This run uses the ASAP7 PDK with modified .lib files. The gates' delay, capacitance and power values were changed, so the results differ from those of the original ASAP7. The other PDK files (.lef, .gds, wire RC) are unchanged.

## config.mk

```make
export PLATFORM = asap7
export DESIGN_NAME = btn_write_ctrl
export DESIGN_NICKNAME = d
export VERILOG_FILES = /design/src/rtl/btn_write_pkg.sv /design/src/rtl/sync_chain.sv /design/src/rtl/btn_write_ctrl.sv
export SDC_FILE = /design/constraint.sdc
export NUM_CORES = 1
export LEC_CHECK = 0
export BC_NLDM_LIB_FILES = /design/modified/asap7sc7p5t_AO_RVT_FF_nldm_211120.lib /design/modified/asap7sc7p5t_INVBUF_RVT_FF_nldm_220122.lib /design/modified/asap7sc7p5t_OA_RVT_FF_nldm_211120.lib /design/modified/asap7sc7p5t_SIMPLE_RVT_FF_nldm_211120.lib /design/modified/asap7sc7p5t_SEQ_RVT_FF_nldm_220123.lib
export BUFFER_PORTS_ARGS = -buffer_cell BUFx2_ASAP7_75t_R
export CORE_MARGIN = 1
export CORE_UTILIZATION = 55
export CORNER = BC
export CTS_CLUSTER_SIZE = 16
export DETAILED_ROUTE_END_ITERATION = 8
export PLACE_DENSITY_LB_ADDON = 0.3
export SYNTH_ARGS = -nofsm -noshare
export SYNTH_HDL_FRONTEND = slang
export SYNTH_HIERARCHICAL = 1
export SYNTH_MINIMUM_KEEP_SIZE = 0
export SYNTH_SLANG_ARGS = --single-unit
```

## constraint.sdc

```tcl
# times in ps, capacitances in fF
create_clock -name clk -period 440 [get_ports clk]
set_clock_uncertainty 15 [all_clocks]
set_input_delay 88 -clock clk [delete_from_list [all_inputs] [get_ports clk]]
set_output_delay 88 -clock clk [all_outputs]
set_load 5 [all_outputs]
```

## src/rtl/btn_write_pkg.sv

```systemverilog
// rtl/btn_write_pkg.sv - shared constants and FSM state type for the button write front end
package btn_write_pkg;
  localparam int NUM_DIGITS = 8;
  localparam int DIGIT_W    = 4;
  localparam int SEL_W      = 3;

  typedef enum logic [2:0] {
    IDLE,
    PRESS_DB,
    FIRE,
    HELD,
    RELEASE_DB
  } state_t;
endpackage

```

## src/rtl/sync_chain.sv

```systemverilog
// rtl/sync_chain.sv - multi-stage flop synchroniser with synchronous reset to zero
module sync_chain #(
  parameter int WIDTH  = 1,
  parameter int STAGES = 2
) (
  input  logic             clk,
  input  logic             reset,
  input  logic [WIDTH-1:0] d,
  output logic [WIDTH-1:0] q
);
  logic [WIDTH-1:0] stage [STAGES];

  always_ff @(posedge clk) begin
    if (reset) begin
      for (int i = 0; i < STAGES; i++) stage[i] <= '0;
    end else begin
      stage[0] <= d;
      for (int i = 1; i < STAGES; i++) stage[i] <= stage[i-1];
    end
  end

  assign q = stage[STAGES-1];
endmodule

```

## src/rtl/btn_write_ctrl.sv

```systemverilog
// rtl/btn_write_ctrl.sv - debounced push-button to single write strobe with captured num/sel
// AUTO_INC_EN: sel comes from an internal post-incrementing digit pointer instead of sw_sel.
module btn_write_ctrl
  import btn_write_pkg::*;
#(
  parameter int DEBOUNCE_CYCLES = 1000000,
  parameter int SYNC_STAGES     = 2
) (
  input  logic               clk,
  input  logic               reset,
  input  logic               btn_in,
  input  logic [DIGIT_W-1:0] sw_num,
  input  logic [SEL_W-1:0]   sw_sel,
  output logic               write,
  output logic [DIGIT_W-1:0] num,
  output logic [SEL_W-1:0]   sel,
  output logic               busy
);
  localparam int CNT_W = $clog2(DEBOUNCE_CYCLES);
  localparam logic [CNT_W-1:0] CNT_MAX = CNT_W'(DEBOUNCE_CYCLES - 1);

  logic               btn_s;
  logic [DIGIT_W-1:0] num_s;
  state_t             state, next_state;
  logic [CNT_W-1:0]   cnt, cnt_next;
  logic               write_next, busy_next, capture;

  sync_chain #(.WIDTH(1), .STAGES(SYNC_STAGES)) u_sync_btn (
    .clk(clk), .reset(reset), .d(btn_in), .q(btn_s)
  );
  sync_chain #(.WIDTH(DIGIT_W), .STAGES(SYNC_STAGES)) u_sync_num (
    .clk(clk), .reset(reset), .d(sw_num), .q(num_s)
  );

  always_ff @(posedge clk) begin
    if (reset) begin
      state <= IDLE;
      cnt   <= '0;
      write <= 1'b0;
      busy  <= 1'b0;
      num   <= '0;
    end else begin
      state <= next_state;
      cnt   <= cnt_next;
      write <= write_next;
      busy  <= busy_next;
      if (capture) num <= num_s;
    end
  end

  always_comb begin
    next_state = state;
    case (state)
      IDLE:       if (btn_s) next_state = PRESS_DB;
      PRESS_DB:   if (!btn_s) next_state = IDLE;
                  else if (cnt == CNT_MAX) next_state = FIRE;
      FIRE:       next_state = HELD;
      HELD:       if (!btn_s) next_state = RELEASE_DB;
      RELEASE_DB: if (btn_s) next_state = HELD;
                  else if (cnt == CNT_MAX) next_state = IDLE;
      default:    next_state = IDLE;
    endcase
  end

  // Counter only runs while waiting out a debounce window; any transition restarts it.
  always_comb begin
    cnt_next = '0;
    if (next_state == state && (state == PRESS_DB || state == RELEASE_DB))
      cnt_next = cnt + 1'b1;
    write_next = (next_state == FIRE);
    busy_next  = (next_state != IDLE);
    capture    = (state == PRESS_DB) && (next_state == FIRE);
  end

`ifdef AUTO_INC_EN
  logic [SEL_W-1:0] ptr;

  always_ff @(posedge clk) begin
    if (reset) begin
      ptr <= '0;
      sel <= '0;
    end else begin
      if (capture) sel <= ptr;
      if (state == FIRE) ptr <= ptr + 1'b1;
    end
  end
`else
  logic [SEL_W-1:0] sel_s;

  sync_chain #(.WIDTH(SEL_W), .STAGES(SYNC_STAGES)) u_sync_sel (
    .clk(clk), .reset(reset), .d(sw_sel), .q(sel_s)
  );

  always_ff @(posedge clk) begin
    if (reset) sel <= '0;
    else if (capture) sel <= sel_s;
  end
`endif
endmodule
```

## asap7_excerpts/config.mk

```make
# Some lines of asap7/config.mk
# The design's config.mk overrides what is set with ?=.
export DONT_USE_CELLS          = *x1p*_ASAP7* *xp*_ASAP7*
export DONT_USE_CELLS          += SDF* ICG*
export MIN_ROUTING_LAYER       ?= M2
export MIN_CLK_ROUTING_LAYER   ?= M4
export MAX_ROUTING_LAYER       ?= M7
```

## asap7_excerpts/tech.lef

```lef
# Some lines of asap7/lef/asap7_tech_1x_201209.lef
LAYER M1
  TYPE ROUTING ;
  DIRECTION VERTICAL ;
  PITCH 0.036 ;
  WIDTH 0.018 ;
END M1
LAYER M2
  TYPE ROUTING ;
  DIRECTION HORIZONTAL ;
  WIDTH 0.018 ;
  PITCH 0.045 0.036 ;
END M2
LAYER M3
  TYPE ROUTING ;
  DIRECTION VERTICAL ;
  PITCH 0.036 ;
  WIDTH 0.018 ;
END M3
LAYER M4
  TYPE ROUTING ;
  DIRECTION HORIZONTAL ;
  PITCH 0.048 ;
  WIDTH 0.024 ;
END M4
LAYER M5
  TYPE ROUTING ;
  DIRECTION VERTICAL ;
  PITCH 0.048 ;
  WIDTH 0.024 ;
END M5
LAYER M6
  TYPE ROUTING ;
  DIRECTION HORIZONTAL ;
  PITCH 0.064 ;
  WIDTH 0.032 ;
END M6
LAYER M7
  TYPE ROUTING ;
  DIRECTION VERTICAL ;
  PITCH 0.064 ;
  WIDTH 0.032 ;
  TYPE ROUTING ;
  DIRECTION VERTICAL ;
END M7
# Some lines of asap7/lef/asap7sc7p5t_28_R_1x_220121a.lef
SITE asap7sc7p5t
  CLASS CORE ;
  SIZE 0.054 BY 0.270 ;
END asap7sc7p5t
```

## asap7_excerpts/setRC.tcl

```tcl
# Some lines of asap7/setRC.tcl
# Resistance in kohm and capacitance in fF, per um of wire. Final timing uses extracted values instead.
set_layer_rc -layer M2 -resistance 4.62311E-02 -capacitance 1.84542E-01
set_layer_rc -layer M3 -resistance 3.63251E-02 -capacitance 1.53955E-01
set_layer_rc -layer M4 -resistance 2.03083E-02 -capacitance 1.89434E-01
set_layer_rc -layer M5 -resistance 1.93005E-02 -capacitance 1.71593E-01
set_layer_rc -layer M6 -resistance 1.18619E-02 -capacitance 1.76146E-01
set_layer_rc -layer M7 -resistance 1.25311E-02 -capacitance 1.47030E-01
set_wire_rc -signal -resistance 3.23151E-02 -capacitance 1.73323E-01
set_wire_rc -clock -resistance 5.13971E-02 -capacitance 1.44549E-01
```

## asap7_excerpts/modified/cells.lib

```liberty
/* Modified .lib (not the original ASAP7 values) */
/* Excerpt of the modified library that the flow read. Cells: for some kinds of gate, the type with
   the most total area after synthesis of the first run. It also covers part of the worst setup path
   after layout of the first run. Some of that path's arcs have their delay table, with only the
   index points near the path's slews and loads. Further tables are examples, with their first few
   index points only. All files have the units and conditions of the first. Everything else is left
   out. */
/* /design/modified/asap7sc7p5t_AO_RVT_FF_nldm_211120.lib (modified) */
library (asap7sc7p5t_AO_RVT_FF_nldm_211120) {
  delay_model : table_lookup;
  capacitive_load_unit (1,ff);
  leakage_power_unit : "1pW";
  time_unit : "1ps";
  voltage_unit : "1V";
  nom_voltage : 0.77;
  lu_table_template (delay_template_7x7_x1) {
    variable_1 : input_net_transition;
    variable_2 : total_output_net_capacitance;
  }
  cell (AO32x1_ASAP7_75t_R) {
    area : 0.11664;
    leakage_power () {
      value : 96.4487;
    }
    pin (Y) {
      direction : output;
      function : "(A1 * A2 * A3) + (B1 * B2)";
      timing () {
        related_pin : "A1";
        timing_sense : positive_unate;
        timing_type : combinational;
        cell_rise (delay_template_7x7_x1) {
          index_1 ("5, 10");
          index_2 ("0.72, 1.44, 2.88");
          values ( \
            "32.913, 38.1656, 47.1132", \
            "35.5706, 40.8116, 49.7748" \
          );
        }
      }
    }
    pin (A1) {
      direction : input;
      capacitance : 0.489221;
    }
    pin (A2) {
      direction : input;
      capacitance : 0.413369;
    }
    pin (A3) {
      direction : input;
      capacitance : 0.455354;
    }
    pin (B1) {
      direction : input;
      capacitance : 0.4276;
    }
    pin (B2) {
      direction : input;
      capacitance : 0.389918;
    }
  }
}
/* /design/modified/asap7sc7p5t_INVBUF_RVT_FF_nldm_220122.lib (modified) */
library (asap7sc7p5t_INVBUF_RVT_FF_nldm_211120) {
  lu_table_template (delay_template_7x7_x1) {
    variable_1 : input_net_transition;
    variable_2 : total_output_net_capacitance;
  }
  cell (BUFx2_ASAP7_75t_R) {
    area : 0.0729;
    leakage_power () {
      value : 75.6714;
    }
    pin (Y) {
      direction : output;
      function : "A";
    }
    pin (A) {
      direction : input;
      capacitance : 0.634746;
    }
  }
  cell (BUFx3_ASAP7_75t_R) {
    area : 0.08748;
    pin (Y) {
      direction : output;
      function : "A";
      timing () {
        related_pin : "A";
        timing_sense : positive_unate;
        timing_type : combinational;
        cell_rise (delay_template_7x7_x1) {
          index_1 ("20, 40, 80");
          index_2 ("5.76, 11.52, 23.04");
          values ( \
            "29.3679, 36.9482, 51.7621", \
            "34.6471, 42.3603, 57.1085", \
            "41.5712, 49.3138, 64.1506" \
          );
        }
      }
    }
    pin (A) {
      direction : input;
      capacitance : 0.762864;
    }
  }
  cell (INVx1_ASAP7_75t_R) {
    area : 0.04374;
    leakage_power () {
      value : 23.8098;
    }
    pin (Y) {
      direction : output;
      function : "!A";
      timing () {
        related_pin : "A";
        timing_sense : negative_unate;
        timing_type : combinational;
        cell_rise (delay_template_7x7_x1) {
          index_1 ("40, 80");
          index_2 ("1.44, 2.88, 5.76, 11.52");
          values ( \
            "20.9252, 29.1594, 41.6277, 62.3978", \
            "28.2747, 39.251, 56.0365, 81.1832" \
          );
        }
      }
    }
    pin (A) {
      direction : input;
      capacitance : 0.888831;
    }
  }
}
/* /design/modified/asap7sc7p5t_OA_RVT_FF_nldm_211120.lib (modified) */
library (asap7sc7p5t_OA_RVT_FF_nldm_211120) {
  lu_table_template (delay_template_7x7_x1) {
    variable_1 : input_net_transition;
    variable_2 : total_output_net_capacitance;
  }
  cell (OA211x2_ASAP7_75t_R) {
    area : 0.11664;
    leakage_power () {
      value : 70.3168;
    }
    pin (Y) {
      direction : output;
      function : "(A1 * B * C) + (A2 * B * C)";
      timing () {
        related_pin : "A1";
        timing_sense : positive_unate;
        timing_type : combinational;
        cell_rise (delay_template_7x7_x1) {
          index_1 ("5, 10, 20");
          index_2 ("1.44, 2.88");
          values ( \
            "36.5885, 42.0402", \
            "39.2717, 44.5426", \
            "44.4379, 49.8367" \
          );
        }
      }
    }
    pin (A1) {
      direction : input;
      capacitance : 0.562813;
    }
    pin (A2) {
      direction : input;
      capacitance : 0.593236;
    }
    pin (B) {
      direction : input;
      capacitance : 0.454498;
    }
    pin (C) {
      direction : input;
      capacitance : 0.465151;
    }
  }
}
/* /design/modified/asap7sc7p5t_SIMPLE_RVT_FF_nldm_211120.lib (modified) */
library (asap7sc7p5t_SIMPLE_RVT_FF_nldm_250407) {
  lu_table_template (delay_template_7x7) {
    variable_1 : input_net_transition;
    variable_2 : total_output_net_capacitance;
  }
  power_lut_template (power_template_7x7) {
    variable_1 : input_transition_time;
    variable_2 : total_output_net_capacitance;
  }
  cell (AND3x1_ASAP7_75t_R) {
    area : 0.08748;
    cell_leakage_power : 52.2307;
    leakage_power () {
      value : 52.2307;
    }
    pin (Y) {
      direction : output;
      function : "(A * B * C)";
      timing () {
        related_pin : "A";
        timing_sense : positive_unate;
        timing_type : combinational;
        cell_rise (delay_template_7x7) {
          index_1 ("10, 20, 40, 80");
          index_2 ("0.72, 1.44, 2.88");
          values ( \
            "33.9329, 39.0122, 47.7205", \
            "38.8993, 44.0053, 52.7411", \
            "45.5892, 50.7464, 59.7073", \
            "55.0648, 60.2751, 69.1415" \
          );
        }
      }
      internal_power () {
        related_pin : "C";
        rise_power (power_template_7x7) {
          index_1 ("5, 10, 20");
          index_2 ("0.72, 1.44, 2.88");
          values ( \
            "0.427307, 0.438912, 0.452915", \
            "0.414707, 0.426187, 0.440233", \
            "0.403017, 0.410527, 0.423039" \
          );
        }
      }
    }
    pin (A) {
      direction : input;
      capacitance : 0.699055;
    }
    pin (B) {
      direction : input;
      capacitance : 0.655318;
    }
    pin (C) {
      direction : input;
      capacitance : 0.690596;
    }
  }
  cell (AND4x2_ASAP7_75t_R) {
    area : 0.11664;
    pin (Y) {
      direction : output;
      function : "(A * B * C * D)";
      timing () {
        related_pin : "D";
        timing_sense : positive_unate;
        timing_type : combinational;
        cell_rise (delay_template_7x7) {
          index_1 ("5, 10, 20");
          index_2 ("2.88, 5.76, 11.52, 23.04");
          values ( \
            "57.9452, 68.3866, 85.9834, 117.448", \
            "59.1691, 69.6067, 87.2051, 118.703", \
            "61.2147, 71.6486, 89.2488, 120.717" \
          );
        }
      }
    }
    pin (A) {
      direction : input;
      capacitance : 0.702827;
    }
    pin (B) {
      direction : input;
      capacitance : 0.656597;
    }
    pin (C) {
      direction : input;
      capacitance : 0.654163;
    }
    pin (D) {
      direction : input;
      capacitance : 0.673135;
    }
  }
  cell (NAND2x1_ASAP7_75t_R) {
    area : 0.08748;
    cell_leakage_power : 43.8137;
    leakage_power () {
      value : 43.8137;
    }
    pin (Y) {
      direction : output;
      function : "(!A) + (!B)";
      timing () {
        related_pin : "A";
        timing_sense : negative_unate;
        timing_type : combinational;
        cell_rise (delay_template_7x7) {
          index_1 ("5, 10, 20");
          index_2 ("0.72, 1.44, 2.88");
          values ( \
            "8.76308, 11.0256, 15.4237", \
            "10.6152, 12.8913, 17.3193", \
            "13.8926, 16.6007, 21.2033" \
          );
        }
      }
      internal_power () {
        related_pin : "B";
        rise_power (power_template_7x7) {
          index_1 ("5, 10, 20");
          index_2 ("0.72, 1.44, 2.88");
          values ( \
            "0.269352, 0.294488, 0.317488", \
            "0.245665, 0.267473, 0.29284", \
            "0.237291, 0.250337, 0.267841" \
          );
        }
      }
    }
    pin (A) {
      direction : input;
      capacitance : 0.992662;
    }
    pin (B) {
      direction : input;
      capacitance : 0.994106;
    }
  }
  cell (NOR2x1_ASAP7_75t_R) {
    area : 0.08748;
    cell_leakage_power : 29.8174;
    leakage_power () {
      value : 29.8174;
    }
    pin (Y) {
      direction : output;
      function : "(!A * !B)";
      timing () {
        related_pin : "A";
        timing_sense : negative_unate;
        timing_type : combinational;
        cell_rise (delay_template_7x7) {
          index_1 ("5, 10");
          index_2 ("0.72, 1.44");
          values ( \
            "7.2763, 9.30214", \
            "8.58328, 10.6738" \
          );
        }
      }
    }
    pin (A) {
      direction : input;
      capacitance : 1.04586;
    }
    pin (B) {
      direction : input;
      capacitance : 1.06002;
    }
  }
  cell (OR2x2_ASAP7_75t_R) {
    area : 0.08748;
    pin (Y) {
      direction : output;
      function : "(A) + (B)";
      timing () {
        related_pin : "B";
        timing_sense : positive_unate;
        timing_type : combinational;
        cell_rise (delay_template_7x7) {
          index_1 ("10, 20");
          index_2 ("1.44, 2.88");
          values ( \
            "21.0602, 24.344", \
            "24.947, 28.2271" \
          );
        }
      }
    }
    pin (A) {
      direction : input;
      capacitance : 0.671719;
    }
    pin (B) {
      direction : input;
      capacitance : 0.669289;
    }
  }
  cell (OR3x1_ASAP7_75t_R) {
    area : 0.08748;
    cell_leakage_power : 69.8944;
    leakage_power () {
      value : 69.8944;
    }
    pin (Y) {
      direction : output;
      function : "(A) + (B) + (C)";
    }
    pin (A) {
      direction : input;
      capacitance : 0.764823;
    }
    pin (B) {
      direction : input;
      capacitance : 0.717429;
    }
    pin (C) {
      direction : input;
      capacitance : 0.756134;
    }
  }
  cell (XOR2x2_ASAP7_75t_R) {
    area : 0.16038;
    cell_leakage_power : 138.794;
    leakage_power () {
      value : 138.794;
    }
    pin (Y) {
      direction : output;
      function : "(A * !B) + (!A * B)";
      timing () {
        related_pin : "A";
        timing_sense : non_unate;
        timing_type : combinational;
        cell_rise (delay_template_7x7) {
          index_1 ("5, 10");
          index_2 ("1.44, 2.88, 5.76");
          values ( \
            "39.9005, 44.3661, 51.9678", \
            "42.4351, 46.9078, 54.5079" \
          );
        }
      }
    }
    pin (A) {
      direction : input;
      capacitance : 1.16512;
    }
    pin (B) {
      direction : input;
      capacitance : 1.26564;
    }
  }
}
/* /design/modified/asap7sc7p5t_SEQ_RVT_FF_nldm_220123.lib (modified) */
library (asap7sc7p5t_SEQ_RVT_FF_nldm_220123) {
  lu_table_template (delay_template_7x7) {
    variable_1 : input_net_transition;
    variable_2 : total_output_net_capacitance;
  }
  power_lut_template (passive_power_template_7x1) {
    variable_1 : input_transition_time;
  }
  cell (DFFHQNx1_ASAP7_75t_R) {
    area : 0.2916;
    leakage_power () {
      value : 108.503;
    }
    pin (QN) {
      direction : output;
      function : "IQN";
      timing () {
        related_pin : "CLK";
        timing_sense : non_unate;
        timing_type : rising_edge;
        cell_fall (delay_template_7x7) {
          index_1 ("20, 40, 80, 160");
          index_2 ("5.76, 11.52");
          values ( \
            "69.4268, 88.2142", \
            "74.4049, 93.179", \
            "80.9817, 99.7353", \
            "89.5196, 108.297" \
          );
        }
      }
    }
    pin (CLK) {
      direction : input;
      capacitance : 0.699493;
      internal_power () {
        when : "(!D * !QN)";
        fall_power (passive_power_template_7x1) {
          index_1 ("5, 10");
          values ( \
            "1.07301, 1.06435" \
          );
        }
      }
    }
    pin (D) {
      direction : input;
      capacitance : 0.832609;
    }
    ff (IQN,IQNN) {
      clocked_on : "CLK";
      next_state : "!D";
    }
  }
}
```

The following results are with the modified .lib, not the original.
**The excerpt's cells in the synthesized netlist of the first run**

Cells by type:

| cell type | count | total area (um^2) |
|---|---|---|
| DFFHQNx1 | 48 | 13.997 |
| NAND2x1 | 21 | 1.837 |
| AND3x1 | 18 | 1.575 |
| OA211x2 | 11 | 1.283 |
| INVx1 | 24 | 1.050 |
| NOR2x1 | 11 | 0.962 |
| OR3x1 | 9 | 0.787 |
| BUFx2 | 8 | 0.583 |
| XOR2x2 | 3 | 0.481 |
| BUFx3 | 4 | 0.350 |
| OR2x2 | 4 | 0.350 |
| AND4x2 | 1 | 0.117 |
| AO32x1 | 1 | 0.117 |
| types not in the excerpt (17) | 42 | 4.359 |
| all cells | 205 | 27.848 |

**Slew, load and delay along the final worst setup path of the first run**

Extracted parasitics: loads include the wires, and delays are computed at the effective capacitance, not at the whole load.

- Kind: flip-flop to flip-flop
- Launch clock arrival: 67.8 ps

Arc by arc:

| cell type | timing arc | edges | input wire delay (ps) | input slew (ps) | load (fF) | cell delay (ps) |
|---|---|---|---|---|---|---|
| DFFHQNx1 | CLK->QN | rise->fall | 0.0 | 56.9 | 6.11 | 78.0 |
| INVx1 | A->Y | fall->rise | 0.6 | 52.2 | 4.61 | 40.4 |
| AND3x1 | A->Y | rise->rise | 0.2 | 54.4 | 0.69 | 48.8 |
| OR2x2 | B->Y | rise->rise | 0.0 | 18.8 | 0.71 | 22.8 |
| AND4x2 | D->Y | rise->rise | 0.0 | 8.4 | 7.12 | 73.0 |
| BUFx3 | A->Y | rise->rise | 0.4 | 60.1 | 9.66 | 42.6 |
| AND3x1 | A->Y | rise->rise | 1.7 | 35.5 | 0.98 | 45.9 |

- Arrival time: 422.5 ps
- Data required time: 476.6 ps
- Setup slack: 54.1 ps

The following results are with the modified .lib, not the original.
==> out/summary.json, run 1 <==
{
  "drt-wirelength-per-cell": {"value": 1.306, "unit": "microns"},
  "placement.setup.worst_slack": {"value": 67.41, "unit": "ps"},
  "cts_sinks": {"value": 48},
  "antenna_viol_nets_final": {"value": 0},
  "firstDrtPassIters": {"value": 2},
  "yosysWarnings": {"value": 35},
  "numPortBuffers": {"value": 18},
  "leading_cell_types_in_the_layout_fill_and_taps_excluded": {"value": "DFFHQNx1_ASAP7_75t_R (48), INVx1_ASAP7_75t_R (24), BUFx2_ASAP7_75t_R (23), NAND2x1_ASAP7_75t_R (21), AND3x1_ASAP7_75t_R (18)"},
  "die_area": {"value": 83.08, "unit": "sq um"},
  "cts-resized-gates": {"value": 0},
  "grt.m2_usage": {"value": 13.27, "unit": "%"},
  "max_freq": {"value": 2.591, "unit": "GHz"},
  "most_common_cell_after_layout_fill_and_taps_aside": {"value": "DFFHQNx1_ASAP7_75t_R"},
  "grt_max_degree": {"value": 17},
  "cts-hold-fix-buffers": {"value": 0},
  "num_vias": {"value": 1564},
  "timing.rr.end": {"value": "cnt[8]"},
  "num-fill-cells": {"value": 289},
  "total_global_routing_track_utilization": {"value": 5.804, "unit": "%"},
  "pwr_density_cell": {"value": 11280, "unit": "mW/mm^2"},
  "cellLeakagePower": {"value": 13.90, "unit": "nW"},
  "tritoncts": {"value": "built"},
  "setup-tns-final": {"value": 0, "unit": "ps"},
  "critPathRequiredTime": {"value": 477, "unit": "ps"},
  "post_cts.repair.setup_buffers": {"value": 0},
  "grt_pass1_wl": {"value": 599, "unit": "microns"},
  "ff2ff_setup_slack": {"value": 54, "unit": "ps"},
  "worst_ep_arrival_time": {"value": 423, "unit": "ps"},
  "core.rowCount": {"value": 26},
  "post_synth_xor_area_fraction": {"value": 1.728, "unit": "%"},
  "layout_min_cycle_time": {"value": 385.9, "unit": "ps"},
  "finalHoldViolCount": {"value": 0},
  "synth_compound_gate_area_share": {"value": 8.220, "unit": "%"},
  "grt_m3_usage": {"value": 10.12, "unit": "%"},
  "drive_above_1_share": {"value": 31.51, "unit": "%"},
  "dieHeight": {"value": 9.115, "unit": "microns"},
  "chipWidth": {"value": 9.115, "unit": "microns"},
  "gr-usage-m4": {"value": 2.775, "unit": "%"},
  "worst-r2r-cell-count": {"value": 6},
  "cp-startpoint": {"value": "state[2]"},
  "syn-instance-count": {"value": 205},
  "drv.max_cap_violation_count": {"value": 0},
  "maxSlewViolCount": {"value": 0},
  "clock_tree.htree_level_count": {"value": 2},
  "result_of_the_run": {"value": "finished, final reports clean"},
  "layout-area-overhead-vs-synth": {"value": 8.743, "unit": "%"},
  "m3_length": {"value": 162, "unit": "microns"},
  "first_global_vias": {"value": 1458},
  "routed_wirelength": {"value": 354, "unit": "microns"},
  "detailedPlacementHpwl": {"value": 255.6, "unit": "microns"},
  "synth_cell_type_count": {"value": 30},
  "nets": {"value": 229},
  "wl_m2": {"value": 153, "unit": "microns"},
  "final.setup.worst_slack": {"value": 54.11, "unit": "ps"},
  "cts.clk_slew.worst_paths": {"value": 57, "unit": "ps"},
  "grt-busiest-layer": {"value": "M2"},
  "final-setup-viol-count": {"value": 0},
  "grt_setup_unrepaired": {"value": "no"},
  "finalCritPeriodShare": {"value": 87.70, "unit": "%"},
  "r2r-start": {"value": "state[2]"},
  "ctsLongestPathBuffers": {"value": 2},
  "setup.worst_path.start_class": {"value": "flop"},
  "synth_comb_area_leader": {"value": "simple AND/OR/NAND/NOR gates"},
  "drt_drc_violations_left": {"value": 0},
  "insertedDiodeCount": {"value": 0},
  "kind_of_critical_path": {"value": "flop to flop"},
  "netlist_area": {"value": 27.85, "unit": "sq um"},
  "core_area": {"value": 49.66, "unit": "sq um"},
  "post_synth_fa_ha_maj_area_fraction": {"value": 0, "unit": "%"},
  "worst_pin_slew": {"value": 136.3, "unit": "ps"},
  "root_buffer": {"value": "BUFx2_ASAP7_75t_R"},
  "numCtsBuffers": {"value": 5},
  "vdd_drop_max": {"value": 2.797, "unit": "mV"},
  "gp_routability_congestion": {"value": 0.4892},
  "first_iter_violations": {"value": 12},
  "crit_path_end": {"value": "cnt[8]"},
  "global_route.overflow_total": {"value": 0},
  "worstPathMaxFanout": {"value": 12},
  "yosys.area_share.simple": {"value": 31.41, "unit": "%"},
  "post_synth.cell_area_avg": {"value": 0.1358, "unit": "sq um"},
  "ys_seq_area_share": {"value": 50.26, "unit": "%"},
  "relSlewSlack": {"value": 57.42, "unit": "%"},
  "holdCritPathClass": {"value": "flop to flop"},
  "detail_route.vias_per_cell": {"value": 5.771},
  "initial_core_util": {"value": 56.08, "unit": "%"},
  "synth-seq-cells": {"value": 48},
  "m4RoutedLength": {"value": 26, "unit": "microns"},
  "synth_nets": {"value": 215},
  "ioPinCount": {"value": 19},
  "cp-end-kind": {"value": "flop"},
  "worstSkewPairLatency": {"value": 68, "unit": "ps"}
}
metal layers:
| metal | share of wire [%] | vias up |
|---|---|---|
| M5 | 3.4 | 0 |
| M3 | 46 | 50 |
| M1 | - | 693 |
| M2 | 43 | 808 |
| M7 | 0 | - |
| M6 | 0 | 0 |
| M4 | 7.3 | 13 |
worst min path at each step:
stage | start | to | slack, ps | depth (start not counted)
floorplan | u_sync_btn/stage[0][0] | u_sync_btn/stage[0][1] | 26 | 1
global placement | u_sync_sel/stage[0][1] | u_sync_sel/stage[0][4] | 26 | 1
detailed placement | u_sync_sel/stage[0][0] | u_sync_sel/stage[0][3] | 27 | 1
CTS | u_sync_sel/stage[0][0] | u_sync_sel/stage[0][3] | 23 | 1
global route | sw_num[0] | u_sync_num/stage[0][0] | 21 | 2
finish | u_sync_sel/stage[0][0] | u_sync_sel/stage[0][3] | 22 | 1
power breakdown:
group          internal [mW]  leakage (nW)  switching [mW]
combinational        0.00500          7.98         0.00487
clock                 0.0183         0.261          0.0656
sequential             0.246          5.66         0.00146
Yosys cell counts:
cell	instances	area share (%)
AND2x2_ASAP7_75t_R	13	4.1
AND2x4_ASAP7_75t_R	1	0.52
AND3x1_ASAP7_75t_R	18	5.7
AND4x1_ASAP7_75t_R	3	1.1
AND4x2_ASAP7_75t_R	1	0.42
AO21x1_ASAP7_75t_R	1	0.31
AO32x1_ASAP7_75t_R	1	0.42
AOI21x1_ASAP7_75t_R	1	0.42
BUFx2_ASAP7_75t_R	8	2.1
BUFx3_ASAP7_75t_R	4	1.3
BUFx6f_ASAP7_75t_R	1	0.52
DFFHQNx1_ASAP7_75t_R	48	50
INVx1_ASAP7_75t_R	24	3.8
INVx2_ASAP7_75t_R	1	0.21
INVx3_ASAP7_75t_R	2	0.52
NAND2x1_ASAP7_75t_R	21	6.6
NAND3x1_ASAP7_75t_R	1	0.58
NOR2x1_ASAP7_75t_R	11	3.5
OA211x2_ASAP7_75t_R	11	4.6
OA21x2_ASAP7_75t_R	1	0.37
OAI21x1_ASAP7_75t_R	5	2.1
OR2x2_ASAP7_75t_R	4	1.3
OR2x6_ASAP7_75t_R	1	0.63
OR3x1_ASAP7_75t_R	9	2.8
OR3x2_ASAP7_75t_R	2	0.73
OR4x1_ASAP7_75t_R	5	1.8
OR4x2_ASAP7_75t_R	1	0.42
OR5x1_ASAP7_75t_R	2	0.84
OR5x2_ASAP7_75t_R	1	0.47
XOR2x2_ASAP7_75t_R	3	1.7
kinds of logic after synthesis:
group,count (synthesis)
flops,48
simple gates,94
compound gates,20
xor+xnor,3
buf+inv,40
layout make-up:
cell class	count	area, sq um	share of cell area [%]
Sequential cell	48	14.00	46.22
Multi-Input combinational cell	117	11.52	38.04
Tap cell	52	1.516	5.007
Timing Repair Buffer	20	1.487	4.911
Inverter	27	1.254	4.141
Clock buffer	5	0.3645	1.204
Clock inverter	2	0.1458	0.4815
sequential cells by signal, summed over array words and instances, names as in the netlist:
signal            cells
busy                  1
cnt                  20
num                   4
sel                   3
state                 3
u_sync_btn/stage      2
u_sync_num/stage      8
u_sync_sel/stage      6
write                 1
critical path: stages (launching register included):
cell	delay, ps
DFFHQNx1_ASAP7_75t_R	78
INVx1_ASAP7_75t_R	40
AND3x1_ASAP7_75t_R	49
OR2x2_ASAP7_75t_R	23
AND4x2_ASAP7_75t_R	73
BUFx3_ASAP7_75t_R	43
AND3x1_ASAP7_75t_R	46
through the flow:
step	utilization, %	total power, mW	area (sq um)	instances	hold WS, ps
2_1_floorplan	-	0.2614	27.85	205	25.62
3_3_place_gp	59.95	0.2641	29.77	264	26.32
3_5_place_dp	59.95	0.2642	29.77	264	26.67
4_1_cts	60.98	0.3422	30.28	271	23.44
5_1_grt	60.98	0.3476	30.28	271	21.12
6_report	60.98	0.3415	30.28	271	21.97
Note: power is estimated with default switching activity, not from simulation.
==> inputs of run 2 (changes only) <==
--- a/config.mk
+++ b/config.mk
@@ -13,6 +13,7 @@
 export CTS_CLUSTER_SIZE = 16
 export DETAILED_ROUTE_END_ITERATION = 8
 export PLACE_DENSITY_LB_ADDON = 0.3
+export REMOVE_ABC_BUFFERS = 1
 export SYNTH_ARGS = -nofsm -noshare
 export SYNTH_HDL_FRONTEND = slang
 export SYNTH_HIERARCHICAL = 1
==> constraint.sdc (replaced) <==
# times in ps, capacitances in fF
create_clock -name clk -period 440 [get_ports clk]
set_clock_uncertainty 15 [all_clocks]
set_input_delay 22 -clock clk [delete_from_list [all_inputs] [get_ports clk]]
set_output_delay 22 -clock clk [all_outputs]
set_load 5 [all_outputs]
The following results are with the modified .lib, not the original.
==> out/summary.json, run 2 (same netlist as run 1, synthesis figures left out) <==
{
  "result_of_the_run": {"value": "finished, final reports clean", "change": "unchanged"},
  "maxSlewViolCount": {"value": 0, "change": "unchanged"},
  "drive_above_1_share": {"value": 38.52, "unit": "%", "change": "was 31.51%"},
  "chipWidth": {"value": 9.115, "unit": "microns", "change": "unchanged"},
  "most_common_cell_after_layout_fill_and_taps_aside": {"value": "BUFx2_ASAP7_75t_R", "change": "was DFFHQNx1_ASAP7_75t_R"},
  "worst_pin_slew": {"value": 134.8, "unit": "ps", "change": "was 136.3 ps"},
  "dieHeight": {"value": 9.115, "unit": "microns", "change": "unchanged"},
  "die_area": {"value": 83.08, "unit": "sq um", "change": "unchanged"},
  "largest_register_ff_count": {"value": 20, "change": "unchanged"},
  "crit_chain": {"value": "OR5x2 > OR2x6 > OR3x2 > AND4x2 > OA211x2", "change": "was INVx1 > AND3x1 > OR2x2 > AND4x2 > BUFx3 > AND3x1"},
  "cp-end-kind": {"value": "flop", "change": "unchanged"},
  "setup-tns-final": {"value": 0, "unit": "ps", "change": "unchanged"},
  "drt-wirelength-per-cell": {"value": 1.277, "unit": "microns", "change": "was 1.306 microns"},
  "dp.cells": {"value": 262, "change": "was 264"},
  "totalPowerFinal": {"value": 397.2, "unit": "uW", "change": "was 341.5 uW"},
  "ioPinCount": {"value": 19, "change": "unchanged"},
  "m4RoutedLength": {"value": 19, "unit": "microns", "change": "was 26 microns"},
  "setup.worst_path.start_class": {"value": "flop", "change": "unchanged"},
  "kind_of_critical_path": {"value": "flop to flop", "change": "unchanged"},
  "worstSkewPairLatency": {"value": 70, "unit": "ps", "change": "was 68 ps"},
  "first_global_vias": {"value": 1672, "change": "was 1458"},
  "cts.clk_slew.worst_paths": {"value": 61, "unit": "ps", "change": "was 57 ps"},
  "ctsLongestPathBuffers": {"value": 2, "change": "unchanged"},
  "first_iter_violations": {"value": 36, "change": "was 12"},
  "gp_routability_congestion": {"value": 0.5205, "change": "was 0.4892"},
  "fin_util": {"value": 66.09, "unit": "%", "change": "was 60.98%"},
  "antenna_viol_nets_final": {"value": 0, "change": "unchanged"},
  "initial_core_util": {"value": 56.08, "unit": "%", "change": "unchanged"},
  "post_cts.repair.setup_buffers": {"value": 0, "change": "unchanged"},
  "holdCritPathClass": {"value": "input port to flop", "change": "was flop to flop"},
  "grt_max_degree": {"value": 21, "change": "was 17"},
  "firstDrtPassIters": {"value": 4, "change": "was 2"},
  "drv.max_cap_violation_count": {"value": 0, "change": "unchanged"},
  "core_area": {"value": 49.66, "unit": "sq um", "change": "unchanged"},
  "critPathMaxStageDelay": {"value": 99, "unit": "ps", "change": "was 78 ps"},
  "pwr_density_cell": {"value": 12100, "unit": "mW/mm^2", "change": "was 11280 mW/mm^2"},
  "numCtsBuffers": {"value": 5, "change": "unchanged"},
  "relSlewSlack": {"value": 57.89, "unit": "%", "change": "was 57.42%"},
  "nets": {"value": 253, "change": "was 229"},
  "finalHoldViolCount": {"value": 0, "change": "unchanged"},
  "reg_top3": {"value": "cnt (20), u_sync_num/stage (8), u_sync_sel/stage (6)", "change": "unchanged"},
  "max_freq": {"value": 2.482, "unit": "GHz", "change": "was 2.591 GHz"},
  "grt_setup_unrepaired": {"value": "no", "change": "unchanged"},
  "routed_wirelength": {"value": 378, "unit": "microns", "change": "was 354 microns"},
  "worst_ep_arrival_time": {"value": 456, "unit": "ps", "change": "was 423 ps"},
  "detail_route.vias_per_cell": {"value": 5.784, "change": "was 5.771"},
  "finalCritPeriodShare": {"value": 91.58, "unit": "%", "change": "was 87.70%"},
  "insertedDiodeCount": {"value": 0, "change": "unchanged"},
  "numPortBuffers": {"value": 18, "change": "unchanged"},
  "worstPathMaxFanout": {"value": 20, "change": "was 12"},
  "tritoncts": {"value": "built", "change": "unchanged"},
  "crit_path_top_delay_cell": {"value": "OA211x2_ASAP7_75t_R", "change": "was DFFHQNx1_ASAP7_75t_R"},
  "root_buffer": {"value": "BUFx2_ASAP7_75t_R", "change": "unchanged"},
  "cts-hold-fix-buffers": {"value": 26, "change": "was 0"},
  "detailedPlacementHpwl": {"value": 244.2, "unit": "microns", "change": "was 255.6 microns"},
  "critPathRequiredTime": {"value": 493, "unit": "ps", "change": "was 477 ps"},
  "core.rowCount": {"value": 26, "change": "unchanged"},
  "layout-area-overhead-vs-synth": {"value": 17.85, "unit": "%", "change": "was 8.743%"},
  "final_cells": {"value": 296, "change": "was 271"},
  "total_global_routing_track_utilization": {"value": 6.413, "unit": "%", "change": "was 5.804%"},
  "m3_length": {"value": 183, "unit": "microns", "change": "was 162 microns"},
  "hold_slack": {"value": 12.47, "unit": "ps", "change": "was 21.97 ps"},
  "cellLeakagePower": {"value": 15.31, "unit": "nW", "change": "was 13.90 nW"},
  "vdd_drop_max": {"value": 2.473, "unit": "mV", "change": "was 2.797 mV"},
  "layout_min_cycle_time": {"value": 403.0, "unit": "ps", "change": "was 385.9 ps"},
  "grt_pass1_wl": {"value": 669, "unit": "microns", "change": "was 599 microns"},
  "wl_m2": {"value": 158, "unit": "microns", "change": "was 153 microns"},
  "cts-resized-gates": {"value": 0, "change": "unchanged"},
  "max_flop_register": {"value": "cnt", "change": "unchanged"},
  "leading_cell_types_in_the_layout_fill_and_taps_excluded": {"value": "BUFx2_ASAP7_75t_R (49), DFFHQNx1_ASAP7_75t_R (48), INVx1_ASAP7_75t_R (24), NAND2x1_ASAP7_75t_R (21), AND3x1_ASAP7_75t_R (18)", "change": "was DFFHQNx1_ASAP7_75t_R (48), INVx1_ASAP7_75t_R (24), BUFx2_ASAP7_75t_R (23), NAND2x1_ASAP7_75t_R (21), AND3x1_ASAP7_75t_R (18)"},
  "global_route.overflow_total": {"value": 0, "change": "unchanged"},
  "final-setup-viol-count": {"value": 0, "change": "unchanged"},
  "clock_tree.htree_level_count": {"value": 2, "change": "unchanged"},
  "drt_drc_violations_left": {"value": 0, "change": "unchanged"},
  "num_vias": {"value": 1712, "change": "was 1564"},
  "cts_sinks": {"value": 48, "change": "unchanged"}
}
[run 2: changes by cell type in the layout (fill, tap and decap cells not counted), sizes merged]
cell	before	now
CKINVDC	0	1
BUF	25	51
INV	29	27
[run 2: report_power, final]
| group | switching, mW | internal, mW |
|---|---|---|
| logic | 0.00636 | 0.00843 |
| clock network | 0.0733 | 0.0602 |
| registers | 0.00144 | 0.248 |
[run 2: worst max-delay path: cells and delay by family (launching register included)]
| family | cells | cell delay, ps |
|---|---|---|
| and+or+nand+nor | 4 | 209 |
| AOI/OAI and AO/OA | 1 | 99 |
| DFF | 1 | 77 |
[run 2: final timing paths]
kind	start	endpoint	slack [ps]	cells past startpoint
worst max register to register	cnt[0]	cnt[18]	37	5
worst min-delay path	sw_num[2]	u_sync_num/stage[0][2]	12	5
worst max-delay path	cnt[0]	cnt[18]	37	5
worst min register to register	u_sync_sel/stage[0][2]	u_sync_sel/stage[0][5]	21	1
[run 2: cell type report]
| type | instances | area (sq um) |
|---|---|---|
| multi-input combinational | 117 | 11.52 |
| timing repair buffer | 44 | 3.208 |
| fill | 246 | 16.84 |
| inverter | 27 | 1.254 |
| sequential | 48 | 14.00 |
| clock inverter | 1 | 0.3208 |
| tap | 52 | 1.516 |
| clock buffer | 7 | 1.006 |
[run 2: per-stage QoR]
stage	worst slack, ps	cell area, sq um
6_report	37.04	32.82
5_1_grt	28.45	32.82
4_1_cts	37.72	32.82
3_5_place_dp	37.55	29.60
3_3_place_gp	41.12	29.60
2_1_floorplan	61.82	26.77
[run 2: routing by layer]
metal	GRT usage (%)	vias to the layer above	share of wire, %
M1	-	742	-
M2	13.08	905	42
M3	12.86	48	48
M4	2.672	17	5.0
M5	2.685	0	4.5
M6	0	0	0
M7	0	-	0
==> inputs of run 3 (changes only) <==
--- a/config.mk
+++ b/config.mk
@@ -5,6 +5,7 @@
 export SDC_FILE = /design/constraint.sdc
 export NUM_CORES = 1
 export LEC_CHECK = 0
+export ABC_AREA = 1
 export BC_NLDM_LIB_FILES = /design/modified/asap7sc7p5t_AO_RVT_FF_nldm_211120.lib /design/modified/asap7sc7p5t_INVBUF_RVT_FF_nldm_220122.lib /design/modified/asap7sc7p5t_OA_RVT_FF_nldm_211120.lib /design/modified/asap7sc7p5t_SIMPLE_RVT_FF_nldm_211120.lib /design/modified/asap7sc7p5t_SEQ_RVT_FF_nldm_220123.lib
 export BUFFER_PORTS_ARGS = -buffer_cell BUFx2_ASAP7_75t_R
 export CORE_MARGIN = 1
The following results are with the modified .lib, not the original.
==> out/summary.json, run 3 <==
{
  "maxSlewViolCount": {"value": 0, "change": "unchanged"},
  "crit_path_top_delay_cell": {"value": "NAND2x2_ASAP7_75t_R", "change": "was OA211x2_ASAP7_75t_R"},
  "numPortBuffers": {"value": 18, "change": "unchanged"},
  "detail_route.vias_per_cell": {"value": 5.194, "change": "was 5.784"},
  "seq_area": {"value": 14.00, "unit": "sq um", "change": "unchanged"},
  "holdPathEnd": {"value": "state[1]", "change": "was u_sync_num/stage[0][2]"},
  "drive_above_1_share": {"value": 38.56, "unit": "%", "change": "was 38.52%"},
  "drt-wirelength-per-cell": {"value": 1.189, "unit": "microns", "change": "was 1.277 microns"},
  "first_iter_violations": {"value": 36, "change": "unchanged"},
  "multiInputGateArea": {"value": 21.08, "unit": "sq um", "change": "was 11.52 sq um"},
  "finalHoldViolCount": {"value": 0, "change": "unchanged"},
  "worstPathMaxFanout": {"value": 20, "change": "unchanged"},
  "tritoncts": {"value": "built", "change": "unchanged"},
  "synthDominantCellAreaShare": {"value": 34.96, "unit": "%", "change": "was 50.26%"},
  "firstDrtPassIters": {"value": 2, "change": "was 4"},
  "stdcell_area": {"value": 44.43, "unit": "sq um", "change": "was 32.82 sq um"},
  "critical_path.top_delay_family": {"value": "simple AND/OR/NAND/NOR gates", "change": "unchanged"},
  "drt_drc_violations_left": {"value": 0, "change": "unchanged"},
  "drv.max_cap_violation_count": {"value": 0, "change": "unchanged"},
  "hold_depth": {"value": 5, "change": "unchanged"},
  "timing.rr.end": {"value": "cnt[2]", "change": "was cnt[18]"},
  "crit_chain": {"value": "INVx3 > NOR2x1 > NAND2x1 > NOR3x1 > NAND2x1 > NAND2x1 > NAND2x1 > NAND2x1 > NAND2x2 > NAND2x2 > NOR3x2", "change": "was OR5x2 > OR2x6 > OR3x2 > AND4x2 > OA211x2"},
  "num-fill-cells": {"value": 335, "change": "was 246"},
  "most_common_cell_after_layout_fill_and_taps_aside": {"value": "BUFx2_ASAP7_75t_R", "change": "unchanged"},
  "cts.clk_slew.worst_paths": {"value": 62, "unit": "ps", "change": "was 61 ps"},
  "core_area": {"value": 70.96, "unit": "sq um", "change": "was 49.66 sq um"},
  "dieHeight": {"value": 10.53, "unit": "microns", "change": "was 9.115 microns"},
  "chipWidth": {"value": 10.53, "unit": "microns", "change": "was 9.115 microns"},
  "cts_sinks": {"value": 48, "change": "unchanged"},
  "grt_setup_unrepaired": {"value": "no", "change": "unchanged"},
  "numCtsBuffers": {"value": 5, "change": "unchanged"},
  "vdd_drop_max": {"value": 2.450, "unit": "mV", "change": "was 2.473 mV"},
  "largest_register_ff_count": {"value": 20, "change": "unchanged"},
  "final.setup.worst_slack": {"value": 87.56, "unit": "ps", "change": "was 37.04 ps"},
  "root_buffer": {"value": "BUFx2_ASAP7_75t_R", "change": "unchanged"},
  "yosys-top-cells-area": {"value": "DFFHQNx1_ASAP7_75t_R (35%), NOR3x2_ASAP7_75t_R (15%), NOR2x1_ASAP7_75t_R (12%), INVx1_ASAP7_75t_R (5.4%), NAND3x1_ASAP7_75t_R (3.6%)", "change": "was DFFHQNx1_ASAP7_75t_R (50%), NAND2x1_ASAP7_75t_R (6.6%), AND3x1_ASAP7_75t_R (5.7%), OA211x2_ASAP7_75t_R (4.6%), AND2x2_ASAP7_75t_R (4.1%)"},
  "core.rowCount": {"value": 31, "change": "was 26"},
  "ff2ff_setup_slack": {"value": 88, "unit": "ps", "change": "was 37 ps"},
  "grt_max_degree": {"value": 27, "change": "was 21"},
  "synthDominantAreaCellType": {"value": "DFFHQNx1_ASAP7_75t_R", "change": "unchanged"},
  "yosysWarnings": {"value": 35, "change": "unchanged"},
  "worstHoldStart": {"value": "reset", "change": "was sw_num[2]"},
  "antenna_viol_nets_final": {"value": 0, "change": "unchanged"},
  "global_route.overflow_total": {"value": 0, "change": "unchanged"},
  "critPathRequiredTime": {"value": 490, "unit": "ps", "change": "was 493 ps"},
  "kind_of_critical_path": {"value": "flop to flop", "change": "unchanged"},
  "synth_cell_type_count": {"value": 26, "change": "was 30"},
  "synth_common_cells": {"value": "NOR2x1_ASAP7_75t_R (53), INVx1_ASAP7_75t_R (49), DFFHQNx1_ASAP7_75t_R (48), NOR3x2_ASAP7_75t_R (20), NAND2x1_ASAP7_75t_R (16)", "change": "was DFFHQNx1_ASAP7_75t_R (48), INVx1_ASAP7_75t_R (24), NAND2x1_ASAP7_75t_R (21), AND3x1_ASAP7_75t_R (18), AND2x2_ASAP7_75t_R (13)"},
  "final-setup-viol-count": {"value": 0, "change": "unchanged"},
  "clock_tree.htree_level_count": {"value": 2, "change": "unchanged"},
  "synth-seq-cells": {"value": 48, "change": "unchanged"},
  "layout-area-overhead-vs-synth": {"value": 10.96, "unit": "%", "change": "was 17.85%"},
  "setup.worst_path.start_class": {"value": "flop", "change": "unchanged"},
  "pwr_density_cell": {"value": 8807, "unit": "mW/mm^2", "change": "was 12100 mW/mm^2"},
  "setup-tns-final": {"value": 0, "unit": "ps", "change": "unchanged"},
  "initial_core_util": {"value": 56.42, "unit": "%", "change": "was 56.08%"},
  "grt_pass1_wl": {"value": 792, "unit": "microns", "change": "was 669 microns"},
  "synth_top_flop_cell": {"value": "DFFHQNx1_ASAP7_75t_R", "change": "unchanged"},
  "relSlewSlack": {"value": 29.67, "unit": "%", "change": "was 57.89%"},
  "worst-r2r-cell-count": {"value": 11, "change": "was 5"},
  "ioPinCount": {"value": 19, "change": "unchanged"},
  "r2r-start": {"value": "cnt[15]", "change": "was cnt[0]"},
  "holdCritPathClass": {"value": "input port to flop", "change": "unchanged"},
  "hold_slack": {"value": 7.363, "unit": "ps", "change": "was 12.47 ps"},
  "critPathMaxStageDelay": {"value": 90, "unit": "ps", "change": "was 99 ps"},
  "leading_cell_types_in_the_layout_fill_and_taps_excluded": {"value": "BUFx2_ASAP7_75t_R (57), NOR2x1_ASAP7_75t_R (53), INVx1_ASAP7_75t_R (49), DFFHQNx1_ASAP7_75t_R (48), NOR3x2_ASAP7_75t_R (20)", "change": "was BUFx2_ASAP7_75t_R (49), DFFHQNx1_ASAP7_75t_R (48), INVx1_ASAP7_75t_R (24), NAND2x1_ASAP7_75t_R (21), AND3x1_ASAP7_75t_R (18)"},
  "total_global_routing_track_utilization": {"value": 5.415, "unit": "%", "change": "was 6.413%"},
  "syn-instance-count": {"value": 274, "change": "was 205"},
  "worstSkewPairLatency": {"value": 70, "unit": "ps", "change": "about the same"},
  "layout_min_cycle_time": {"value": 352.4, "unit": "ps", "change": "was 403.0 ps"},
  "num_vias": {"value": 1979, "change": "was 1712"},
  "dp.cells": {"value": 339, "change": "was 262"},
  "synth_most_common_cell": {"value": "NOR2x1_ASAP7_75t_R", "change": "was DFFHQNx1_ASAP7_75t_R"},
  "first_global_vias": {"value": 2010, "change": "was 1672"},
  "nets": {"value": 328, "change": "was 253"},
  "reg_top3": {"value": "cnt (20), u_sync_num/stage (8), u_sync_sel/stage (6)", "change": "unchanged"},
  "max_flop_register": {"value": "cnt", "change": "unchanged"},
  "worstPathBufferInverterCount": {"value": 1, "change": "was 0"},
  "ctsLongestPathBuffers": {"value": 2, "change": "unchanged"},
  "final_cells": {"value": 381, "change": "was 296"},
  "cp-end-kind": {"value": "flop", "change": "unchanged"},
  "ys_seq_area_share": {"value": 34.96, "unit": "%", "change": "was 50.26%"},
  "post_synth.cell_area_avg": {"value": 0.1461, "unit": "sq um", "change": "was 0.1358 sq um"},
  "finalCritPeriodShare": {"value": 80.10, "unit": "%", "change": "was 91.58%"},
  "critical-path-top-cell-by-count": {"value": "NAND2x1_ASAP7_75t_R"},
  "worst_ep_arrival_time": {"value": 403, "unit": "ps", "change": "was 456 ps"},
  "placement.cell_area": {"value": 41.06, "unit": "sq um", "change": "was 29.60 sq um"},
  "max_freq": {"value": 2.837, "unit": "GHz", "change": "was 2.482 GHz"},
  "worst_pin_slew": {"value": 225.1, "unit": "ps", "change": "was 134.8 ps"},
  "gp_routability_congestion": {"value": 0.5240, "change": "was 0.5205"},
  "cellLeakagePower": {"value": 17.13, "unit": "nW", "change": "was 15.31 nW"},
  "result_of_the_run": {"value": "finished, final reports clean", "change": "unchanged"},
  "postSynth.asyncResetShare": {"value": 0, "unit": "%", "change": "unchanged"},
  "die_area": {"value": 110.9, "unit": "sq um", "change": "was 83.08 sq um"},
  "insertedDiodeCount": {"value": 0, "change": "unchanged"},
  "netlist_area": {"value": 40.04, "unit": "sq um", "change": "was 27.85 sq um"},
  "placement.setup.worst_slack": {"value": 93.55, "unit": "ps", "change": "was 37.55 ps"},
  "detailedPlacementHpwl": {"value": 321.1, "unit": "microns", "change": "was 244.2 microns"},
  "post_cts.repair.setup_buffers": {"value": 0, "change": "unchanged"},
  "routed_wirelength": {"value": 453, "unit": "microns", "change": "was 378 microns"}
}
run 3: logic make-up (layout without fill, tap and decap cells):
family / count (synthesis) / in the layout / share of synthesized area [%]
AND/OR/NAND/NOR: 128 / 128 / 43.41
flip-flops: 48 / 48 / 34.96
buffers and inverters: 73 / 118 / 12.38
XOR/XNOR: 11 / 11 / 4.406
AO/OA/AOI/OAI: 14 / 14 / 4.843
run 3: metrics by stage:
| stage | total power [mW] | util (%) |
|---|---|---|
| 6_report | 0.3913 | 62.61 |
| 3_5_place_dp | 0.2732 | 57.86 |
| 5_1_grt | 0.3984 | 62.61 |
| 2_1_floorplan | 0.2674 | - |
| 4_1_cts | 0.3921 | 62.61 |
| 3_3_place_gp | 0.2731 | 57.86 |
run 3: area by class of cell:
class                           count  share of cell area (%)
Timing Repair Buffer               54                   9.058
Inverter                           56                   5.907
Tap cell                           62                   4.070
Clock buffer                        6                   1.542
Clock inverter                      2                  0.4595
Sequential cell                    48                   31.51
Multi-Input combinational cell    153                   47.46
run 3: worst max path at each step:
stage,startpoint,end,slack (ps),cells after the start
CTS,cnt[15],cnt[1],89,11
finish,cnt[15],cnt[2],88,11
global placement,cnt[15],cnt[2],98,11
floorplan,state[0],cnt[0],109,7
detailed placement,cnt[15],cnt[1],94,11
global route,cnt[15],cnt[2],70,11
run 3: timing repair:
| action | CTS | global route |
|---|---|---|
| hold buffers | 34 | 0 |
| gates resized for setup | 0 | 0 |
| endpoints found under the hold margin | 18 | 0 |
run 3: power breakdown:
part / internal [mW] / switching (mW) / total [mW]
logic: 0.0109 / 0.0147 / 0.0256
registers: 0.248 / 0.00133 / 0.249
clock network: 0.0416 / 0.0750 / 0.117
total: 0.300 / 0.0910 / 0.391
run 3: worst register-to-register path: cells and delay by family (launching register included):
kind,cells,stage delay [ps]
buffers and inverters,1,17
flip-flops,1,88
AND/OR/NAND/NOR,10,229
run 3: layer usage:
metal,up-vias,GRT usage (%),wire length (microns)
M7,-,0,0
M6,0,0,0
M5,0,1.836,14
M4,18,1.653,16
M3,41,11.44,231
M2,1041,11.29,190
M1,879,-,-
